--- src/rtl/adc_dly_calib.sv ---
// ADC input-delay calibration: per lane, sweeps 32 IDELAY taps, finds the
// longest passing window against a training pattern, and loads its centre.
// Ports: i_delay_clk/i_clr (async, active-high), i_start, i_delay_locked,
//   i_lane_data/i_pattern (7 lanes x 2 bits), o_dld (tap strobe per lane),
//   o_dwdata (7 lanes x 5-bit tap), o_busy, o_done, o_fail (per lane), o_err.
// Optional macro ADC_DLY_CAL_MANUAL_EN adds i_man_we/i_man_sel/i_man_tap
//   for direct tap writes while idle.
module adc_dly_calib #(
    parameter int SETTLE_CYC = 16,
    parameter int SAMPLE_CNT = 64
) (
    input  logic        i_delay_clk,
    input  logic        i_clr,
    input  logic        i_start,
    input  logic        i_delay_locked,
    input  logic [13:0] i_lane_data,
    input  logic [13:0] i_pattern,
`ifdef ADC_DLY_CAL_MANUAL_EN
    input  logic        i_man_we,
    input  logic [2:0]  i_man_sel,
    input  logic [4:0]  i_man_tap,
`endif
    output logic [6:0]  o_dld,
    output logic [34:0] o_dwdata,
    output logic        o_busy,
    output logic        o_done,
    output logic [6:0]  o_fail,
    output logic        o_err
);

    typedef enum logic [2:0] {
        IDLE, WAIT_RDY, LOAD, SETTLE, CHECK, NEXT, APPLY, DONE
    } state_t;

    localparam logic [9:0] SET_LAST = 10'(SETTLE_CYC - 1);
    localparam logic [9:0] SMP_LAST = 10'(SAMPLE_CNT - 1);

    state_t      state_q, state_d;
    logic [2:0]  lane_q, lane_d;
    logic [4:0]  tap_q, tap_d;
    logic [9:0]  cnt_q, cnt_d;
    logic        pass_q, pass_d;
    logic [4:0]  cur_start_q, cur_start_d;
    logic [5:0]  cur_len_q, cur_len_d;
    logic [4:0]  best_start_q, best_start_d;
    logic [5:0]  best_len_q, best_len_d;
    logic [6:0]  dld_q, dld_d;
    logic [34:0] dwdata_q, dwdata_d;
    logic [6:0]  fail_q, fail_d;
    logic        err_q, err_d;

    logic        lane_match;
    logic        abort;
    logic [5:0]  run_len;
    logic [4:0]  run_start;
    logic [4:0]  apply_tap;

    assign o_dld    = dld_q;
    assign o_dwdata = dwdata_q;
    assign o_fail   = fail_q;
    assign o_err    = err_q;
    assign o_busy   = (state_q != IDLE) && (state_q != DONE);
    assign o_done   = (state_q == DONE);

    always_comb begin
        lane_match = i_lane_data[{lane_q, 1'b0} +: 2]
                     == i_pattern[{lane_q, 1'b0} +: 2];
        // Losing the IDELAYCTRL lock invalidates any tap measurement.
        abort = !i_delay_locked && (state_q inside {LOAD, SETTLE, CHECK, NEXT, APPLY});
        // Run that includes the tap just measured; a run still open at
        // tap 31 is thereby scored without a separate end-of-sweep step.
        run_len   = pass_q ? cur_len_q + 6'd1 : 6'd0;
        run_start = (pass_q && cur_len_q == 6'd0) ? tap_q : cur_start_q;
        apply_tap = (best_len_q == 6'd0) ? 5'd16
                  : best_start_q + best_len_q[5:1];
    end

    always_comb begin
        state_d      = state_q;
        lane_d       = lane_q;
        tap_d        = tap_q;
        cnt_d        = cnt_q;
        pass_d       = pass_q;
        cur_start_d  = cur_start_q;
        cur_len_d    = cur_len_q;
        best_start_d = best_start_q;
        best_len_d   = best_len_q;
        dld_d        = '0;
        dwdata_d     = dwdata_q;
        fail_d       = fail_q;
        err_d        = err_q;
        if (abort) begin
            state_d = DONE;
            err_d   = 1'b1;
        end else begin
            unique case (state_q)
                IDLE: begin
                    if (i_start) begin
                        state_d      = WAIT_RDY;
                        lane_d       = '0;
                        tap_d        = '0;
                        fail_d       = '0;
                        err_d        = 1'b0;
                        cur_start_d  = '0;
                        cur_len_d    = '0;
                        best_start_d = '0;
                        best_len_d   = '0;
                    end
`ifdef ADC_DLY_CAL_MANUAL_EN
                    else if (i_man_we && i_man_sel != 3'd7) begin
                        dwdata_d[int'(i_man_sel) * 5 +: 5] = i_man_tap;
                        dld_d[i_man_sel] = 1'b1;
                    end
`endif
                end
                WAIT_RDY: begin
                    if (i_delay_locked) state_d = LOAD;
                end
                LOAD: begin
                    dwdata_d[int'(lane_q) * 5 +: 5] = tap_q;
                    dld_d[lane_q] = 1'b1;
                    cnt_d   = '0;
                    state_d = SETTLE;
                end
                SETTLE: begin
                    if (cnt_q == SET_LAST) begin
                        cnt_d   = '0;
                        pass_d  = 1'b1;
                        state_d = CHECK;
                    end else begin
                        cnt_d = cnt_q + 10'd1;
                    end
                end
                CHECK: begin
                    pass_d = pass_q & lane_match;
                    if (cnt_q == SMP_LAST) begin
                        cnt_d   = '0;
                        state_d = NEXT;
                    end else begin
                        cnt_d = cnt_q + 10'd1;
                    end
                end
                NEXT: begin
                    cur_len_d   = run_len;
                    cur_start_d = run_start;
                    // Strictly longer only: the earliest of equal windows stays.
                    if (run_len > best_len_q) begin
                        best_len_d   = run_len;
                        best_start_d = run_start;
                    end
                    if (tap_q == 5'd31) begin
                        state_d = APPLY;
                    end else begin
                        tap_d   = tap_q + 5'd1;
                        state_d = LOAD;
                    end
                end
                APPLY: begin
                    dwdata_d[int'(lane_q) * 5 +: 5] = apply_tap;
                    dld_d[lane_q] = 1'b1;
                    if (best_len_q == 6'd0) fail_d[lane_q] = 1'b1;
                    if (lane_q == 3'd6) begin
                        state_d = DONE;
                        err_d   = |fail_d;
                    end else begin
                        lane_d       = lane_q + 3'd1;
                        tap_d        = '0;
                        cur_start_d  = '0;
                        cur_len_d    = '0;
                        best_start_d = '0;
                        best_len_d   = '0;
                        state_d      = LOAD;
                    end
                end
                DONE: state_d = IDLE;
            endcase
        end
    end

    always_ff @(posedge i_delay_clk or posedge i_clr) begin
        if (i_clr) begin
            state_q      <= IDLE;
            lane_q       <= '0;
            tap_q        <= '0;
            cnt_q        <= '0;
            pass_q       <= 1'b0;
            cur_start_q  <= '0;
            cur_len_q    <= '0;
            best_start_q <= '0;
            best_len_q   <= '0;
            dld_q        <= '0;
            dwdata_q     <= '0;
            fail_q       <= '0;
            err_q        <= 1'b0;
        end else begin
            state_q      <= state_d;
            lane_q       <= lane_d;
            tap_q        <= tap_d;
            cnt_q        <= cnt_d;
            pass_q       <= pass_d;
            cur_start_q  <= cur_start_d;
            cur_len_q    <= cur_len_d;
            best_start_q <= best_start_d;
            best_len_q   <= best_len_d;
            dld_q        <= dld_d;
            dwdata_q     <= dwdata_d;
            fail_q       <= fail_d;
            err_q        <= err_d;
        end
    end

endmodule
--- config.mk ---
export PLATFORM = asap7
export DESIGN_NAME = adc_dly_calib
export DESIGN_NICKNAME = d
export VERILOG_FILES = /design/src/rtl/adc_dly_calib.sv
export SDC_FILE = /design/constraint.sdc
export NUM_CORES = 1
export LEC_CHECK = 0
export BUFFER_PORTS_ARGS = -buffer_cell BUFx3_ASAP7_75t_R
export CAP_MARGIN = 20
export CORE_MARGIN = 0.5
export CORE_UTILIZATION = 59
export CORNER = BC
export CTS_CLUSTER_SIZE = 30
export DETAILED_ROUTE_END_ITERATION = 10
export PLACE_DENSITY_LB_ADDON = 0.2
export SYNTH_ARGS = -nofsm -noshare
export SYNTH_HDL_FRONTEND = slang
export SYNTH_SLANG_ARGS = --single-unit
--- constraint.sdc ---
# times in ps, capacitances in fF
create_clock -name i_delay_clk -period 300 [get_ports i_delay_clk]
set_input_delay 15 -clock i_delay_clk [delete_from_list [all_inputs] [get_ports i_delay_clk]]
set_output_delay 15 -clock i_delay_clk [all_outputs]
set_load 10 [all_outputs]
* After elaboration in Yosys (flattened, before gate mapping) *
Index checks and enable logic that the tools add are counted.

cells by class
  add/subtract/negate cells = 6
  multipliers = 1
  divide/modulo/power cells = 0
  magnitude comparators = 3
  equal/unequal tests = 23
  shift operators = 5
  muxes and demuxes = 47
  bitwise logic cells = 3
  reductions and logical operators = 28

operators with widths
  operator                 count
  $bwmux 35                2
  $pmux 35 s2              1
  $shiftx 5x33->35         2
  $pmux 5 s3               3
  $mux 7                   6
  $pmux 6 s3               2
  $shift 5x33->35 const A  1
  $neg 6->33               1
  $mux 5                   6
  $pmux 10 s3              1
  $shiftx 14x5->2          2
  $mux 3                   9
  $mux 6                   4
  $pmux 3 s8               1
  $mux 10                  2
  $eq 3x3->1 const B       5
  $pmux 7 s2               1
  $logic_not 6->1          2
  $reduce_and 4->1         3
  $reduce_bool 3->1        4
  $add 10x1->10 const B    1
  $eq 10x4->1 const B      1
  $eq 10x6->1 const B      1
  $reduce_and 5->1         2
  other kinds (32)         53

word-level totals
  bits in registers = 94
  latch bits = 0
  bits in writable memories = 0
  ROM bits = 0
  input bits = 32
  output and inout bits = 52
  logic and storage cells = 129
  memories = 0

* Depth between registers and ports, before layout *
  depth in word-level cells = 12
  mapped depth = 12
  depth with buffers taken out = 12

* Worst setup path after synthesis *
Ideal clock, no wire load.

  path type = flip-flop to flip-flop
  from = reg best_len_q[1]
  to = reg dwdata_q[29], in the netlist o_dwdata[29]
  library setup time = 5.6 ps
  arrival = 277.1 ps
  required time = 294.4 ps
  path slack = 17.3 ps
  stages on the path, launching flop included = 13
  path through = DFFASRHQNx1 -> OR2x2 -> FAx1 -> INVx1 -> FAx1 -> INVx1 -> FAx1 -> XOR2x2 -> XNOR2x2 -> OR3x1 -> OA21x2 -> OA211x2 -> AO21x1

between the ends
  cells in the longest elaborated chain, start to end = 5
  elaborated cells on any way between the ends = 6

ends and longest elaborated chain
  element                                         line    text
  start, declared                                 46      logic [5:0] best_len_q, best_len_d;
  start signal, assigned                          204     best_len_q <= best_len_d;
  $add 5x5->5 or $logic_not 6->1 (tied branches)  75, 74
  $mux 5 (*)                                      74      apply_tap = (best_len_q == 6'd0) ? 5'd16
  $shiftx 5x33->35 (*)                            159     dwdata_d[int'(lane_q) * 5 +: 5] = apply_tap;
  $bwmux 35 (*)                                   159
  $pmux 35 s2 (*)                                 96      unique case (state_q)
  end signal, assigned                            206     dwdata_q <= dwdata_d;
  end, declared                                   48      logic [34:0] dwdata_q, dwdata_d;

Every way passes the cells marked *; elsewhere a longest branch is shown, timed or not.
A chain may end at the register's enable or synchronous reset.

* Worst setup path after layout *
  from = reg best_start_q[0]
  to = reg dwdata_q[29], in the netlist o_dwdata[29]

between the ends
  cells in the longest elaborated chain, start to end = 5

ends and longest elaborated chain
  element                 line  text
  start, declared         45    logic [4:0] best_start_q, best_start_d;
  start signal, assigned  203   best_start_q <= best_start_d;
  $add 5x5->5             75    : best_start_q + best_len_q[5:1];
  $mux 5                  74
  $shiftx 5x33->35        159
  $bwmux 35               159
  $pmux 35 s2             96

No other way between the ends.

==> qor.csv <==
metric;value;unit
fin_worst_skew;2.88;ps
hold_class;in -> async;
synth_commonest_cells;DFFASRHQNx1 (94), INVx1 (92), AO21x1 (50);
area_growth;18.9;%
ys_seq_area_frac;0.450;
grt_usage;0.120;
tns;0;ps
cap_violations;0;
slowest_delay;45;ps
p_switching;1.08;mW
vias;5866;
ys_async_sr_fraction;1.00;
cts.reportedPaths.clkPinSlew;19;ps
cts_sinks;94;
n_fill_cell;680;
synth_top_cell_area_share;0.450;
vias_per_cell;7.02;
synth_warnings;1;
antenna_cells;0;
use_m4;0.0276;
clock_latency;48;ps
ys_types;41;
portBuffers;83;
drt_pass1_iterations;4;
worstPathArrival;331;ps
timing.fmax;3480;MHz
ys_seq_elements;94;
synthFlopType;DFFASRHQNx1;
synth_compound_area_frac;0.239;
synth_comb_area_leader;compound AO/OA/AOI/OAI gates;
grt.busiest_layer;M2;
yosys-top-cells-area;DFFASRHQNx1 (45%), AO21x1 (5.5%), INVx1 (5.1%), OA21x2 (4.8%), AND2x2 (3.6%);
std_cell_rows;42;
crit_type;reg -> reg;
critPathCaptureType;register;
leakagePower;50.6;nW
fp.dieH;12.6;µm
drt_iter0_markers;131;
gp_congestion;0.570;
nets;784;
cts_root_buffer;BUFx4;
p_int;1.22;mW
drive_gt1_frac;0.346;
finalNonFillerCells;836;
cp.buffers_inverters;2;
cp_common_cell;FAx1;
required;344;ps
cp_slowest_cell;DFFASRHQNx1;
avgRoutedWirePerCell;1.83;µm
startpoint_type;register;
ant_nets;0;
slew_headroom;0.508;
rsz0062_at_grt;false;
grt_max_degree;95;
totalWireLength;1.53;mm
synth_xor_area_frac;0.0283;
crit_family;compound AO/OA/AOI/OAI gates;
io_pins;84;
finalHoldViolCount;0;
status;finished clean;
use_m2;0.274;
worstMarginPinSlew;157;ps
dieWidth;12.6;µm
initial_core_util;0.607;
cts_tree;built;
clockPowerShare;0.126;
yosysTopAreaCell;DFFASRHQNx1;
drc;0;
syn_area;79.2;µm²
cts_resized;0;
power_frac_seq;0.268;
peakVddDrop;0.00846;V
crit_chain;OR2x2, FAx1, INVx1, FAx1, INVx1, FAx1, XOR2x2, XNOR2x2, OR3x1, OA21x2, OA211x2, AO21x1;
htreeDepth;3;
clockBufferDepth;2;
post-dp-hpwl;1.16;mm
cts_made_buffers;9;
dieArea;158;µm²
overflow;0;
yosysMostFrequentCell;DFFASRHQNx1;
combPwrFrac;0.606;
grt_pass1_vias;5489;
syn_inst;569;
p_per_area;24400;nW/µm²
finalCritPeriodShare;0.957;
setup_viol_count_final;0;
swShare;0.470;
period_needed;287;ps
path_max_fanout;7;
use_m3;0.254;
synth-simple-area-share;0.192;
synth_fa_ha_area_frac;0.00773;
post-cts-setup-buffer-count;0;
dp.cells;817;
syn_avg_cell_area;0.139;µm²
core_area;130;µm²
grt_pass1_wl;2.51;mm
drv_slew;0;
## what timing repair did
item | in CTS | in global routing
setup endpoints to repair | 0 | 0
hold buffers | 4 | 1
endpoints found under the hold margin | 46 | 1
## layout make-up
cell class	count	area (µm²)	share of cell area
multi-input combinational	352	37.0	0.393
timing repair buffer	103	9.05	0.0961
clock buffer	14	1.75	0.0186
tie	94	4.11	0.0436
sequential	94	35.6	0.378
inverter	95	4.24	0.0450
tap	84	2.45	0.0260
## placed cells by master (no fill, tap or decap), types with 10 or more instances in the layout
| cell type | instances |
|---|---|
| NOR2x1 | 13 |
| DFFASRHQNx1 | 94 |
| TIEHIx1 | 94 |
| AND4x1 | 10 |
| BUFx3 | 96 |
| OR4x1 | 12 |
| NAND2x1 | 27 |
| AND3x1 | 28 |
| OR3x1 | 13 |
| OR2x2 | 24 |
| OA21x2 | 37 |
| OA211x2 | 13 |
| AO21x1 | 50 |
| AND2x2 | 33 |
| OAI21x1 | 12 |
| INVx1 | 91 |
## worst min-delay path, cell delays in order
cell	delay [ps]
BUFx2	11
BUFx3	12
INVx2	4
BUFx6f	33
## metal layers
metal / wire length, µm / share of wire
M2: 510 / 0.33
M3: 804 / 0.53
M4: 173 / 0.11
M5: 38 / 0.025
M6: 1 / 0.00065
M7: 0 / 0
## cells by family (layout without fill, tap and decap cells)
group,after synthesis,after routing
compound gates,168,168
xor+xnor,14,14
flops,94,94
other cells,1,94
simple gates,167,167
fa+ha+maj,3,3
buf+inv,122,212
## power by group through the flow
stage | sequential [mW] | clock (mW) | combinational, mW
finish | 0.615 | 0.288 | 1.39
global route | 0.621 | 0.304 | 1.44
CTS | 0.614 | 0.289 | 1.39
detailed placement | 0.625 | 0 | 1.38
global placement | 0.622 | 0 | 1.37
floorplan | 0.590 | 0 | 1.23
## stage by stage
step	util	power (mW)	instance area (µm²)	hold WS [ps]	setup slack (ps)
final	0.722	2.29	94.2	1.93	12.9
after global routing	0.722	2.37	94.2	4.96	6.25
after CTS	0.722	2.29	94.2	0.367	13.4
after detailed placement	0.706	2.01	92.1	38.8	16.2
after global placement	0.706	1.99	92.1	38.9	21.5
after floorplan	-	1.82	83.3	28.0	17.3
## flip-flops by register name (all words and copies together), names as in the netlist
register and cells:
o_dld 7, cur_start_q 5, tap_q 5, state_q 3, best_start_q 5, o_err 1, best_len_q 6, o_fail 7
o_dwdata 35, cnt_q 10, cur_len_q 6, pass_q 1, lane_q 3
## final timing paths
| kind | startpoint | endpoint | cells past startpoint | slack [ps] |
|---|---|---|---|---|
| setup reg to reg | best_start_q[0] | o_dwdata[29] | 12 | 13 |
| hold / removal | i_clr | o_dwdata[21] | 4 | 2 |
| min in group i_delay_clk | i_start | o_fail[0] | 4 | 9 |
| hold reg to reg | cur_start_q[4] | cur_start_q[4] | 1 | 40 |
| max in group asynchronous | i_clr | cnt_q[7] | 4 | 247 |
| setup / recovery | best_start_q[0] | o_dwdata[29] | 12 | 13 |
Power figures use the tool's default switching activity.
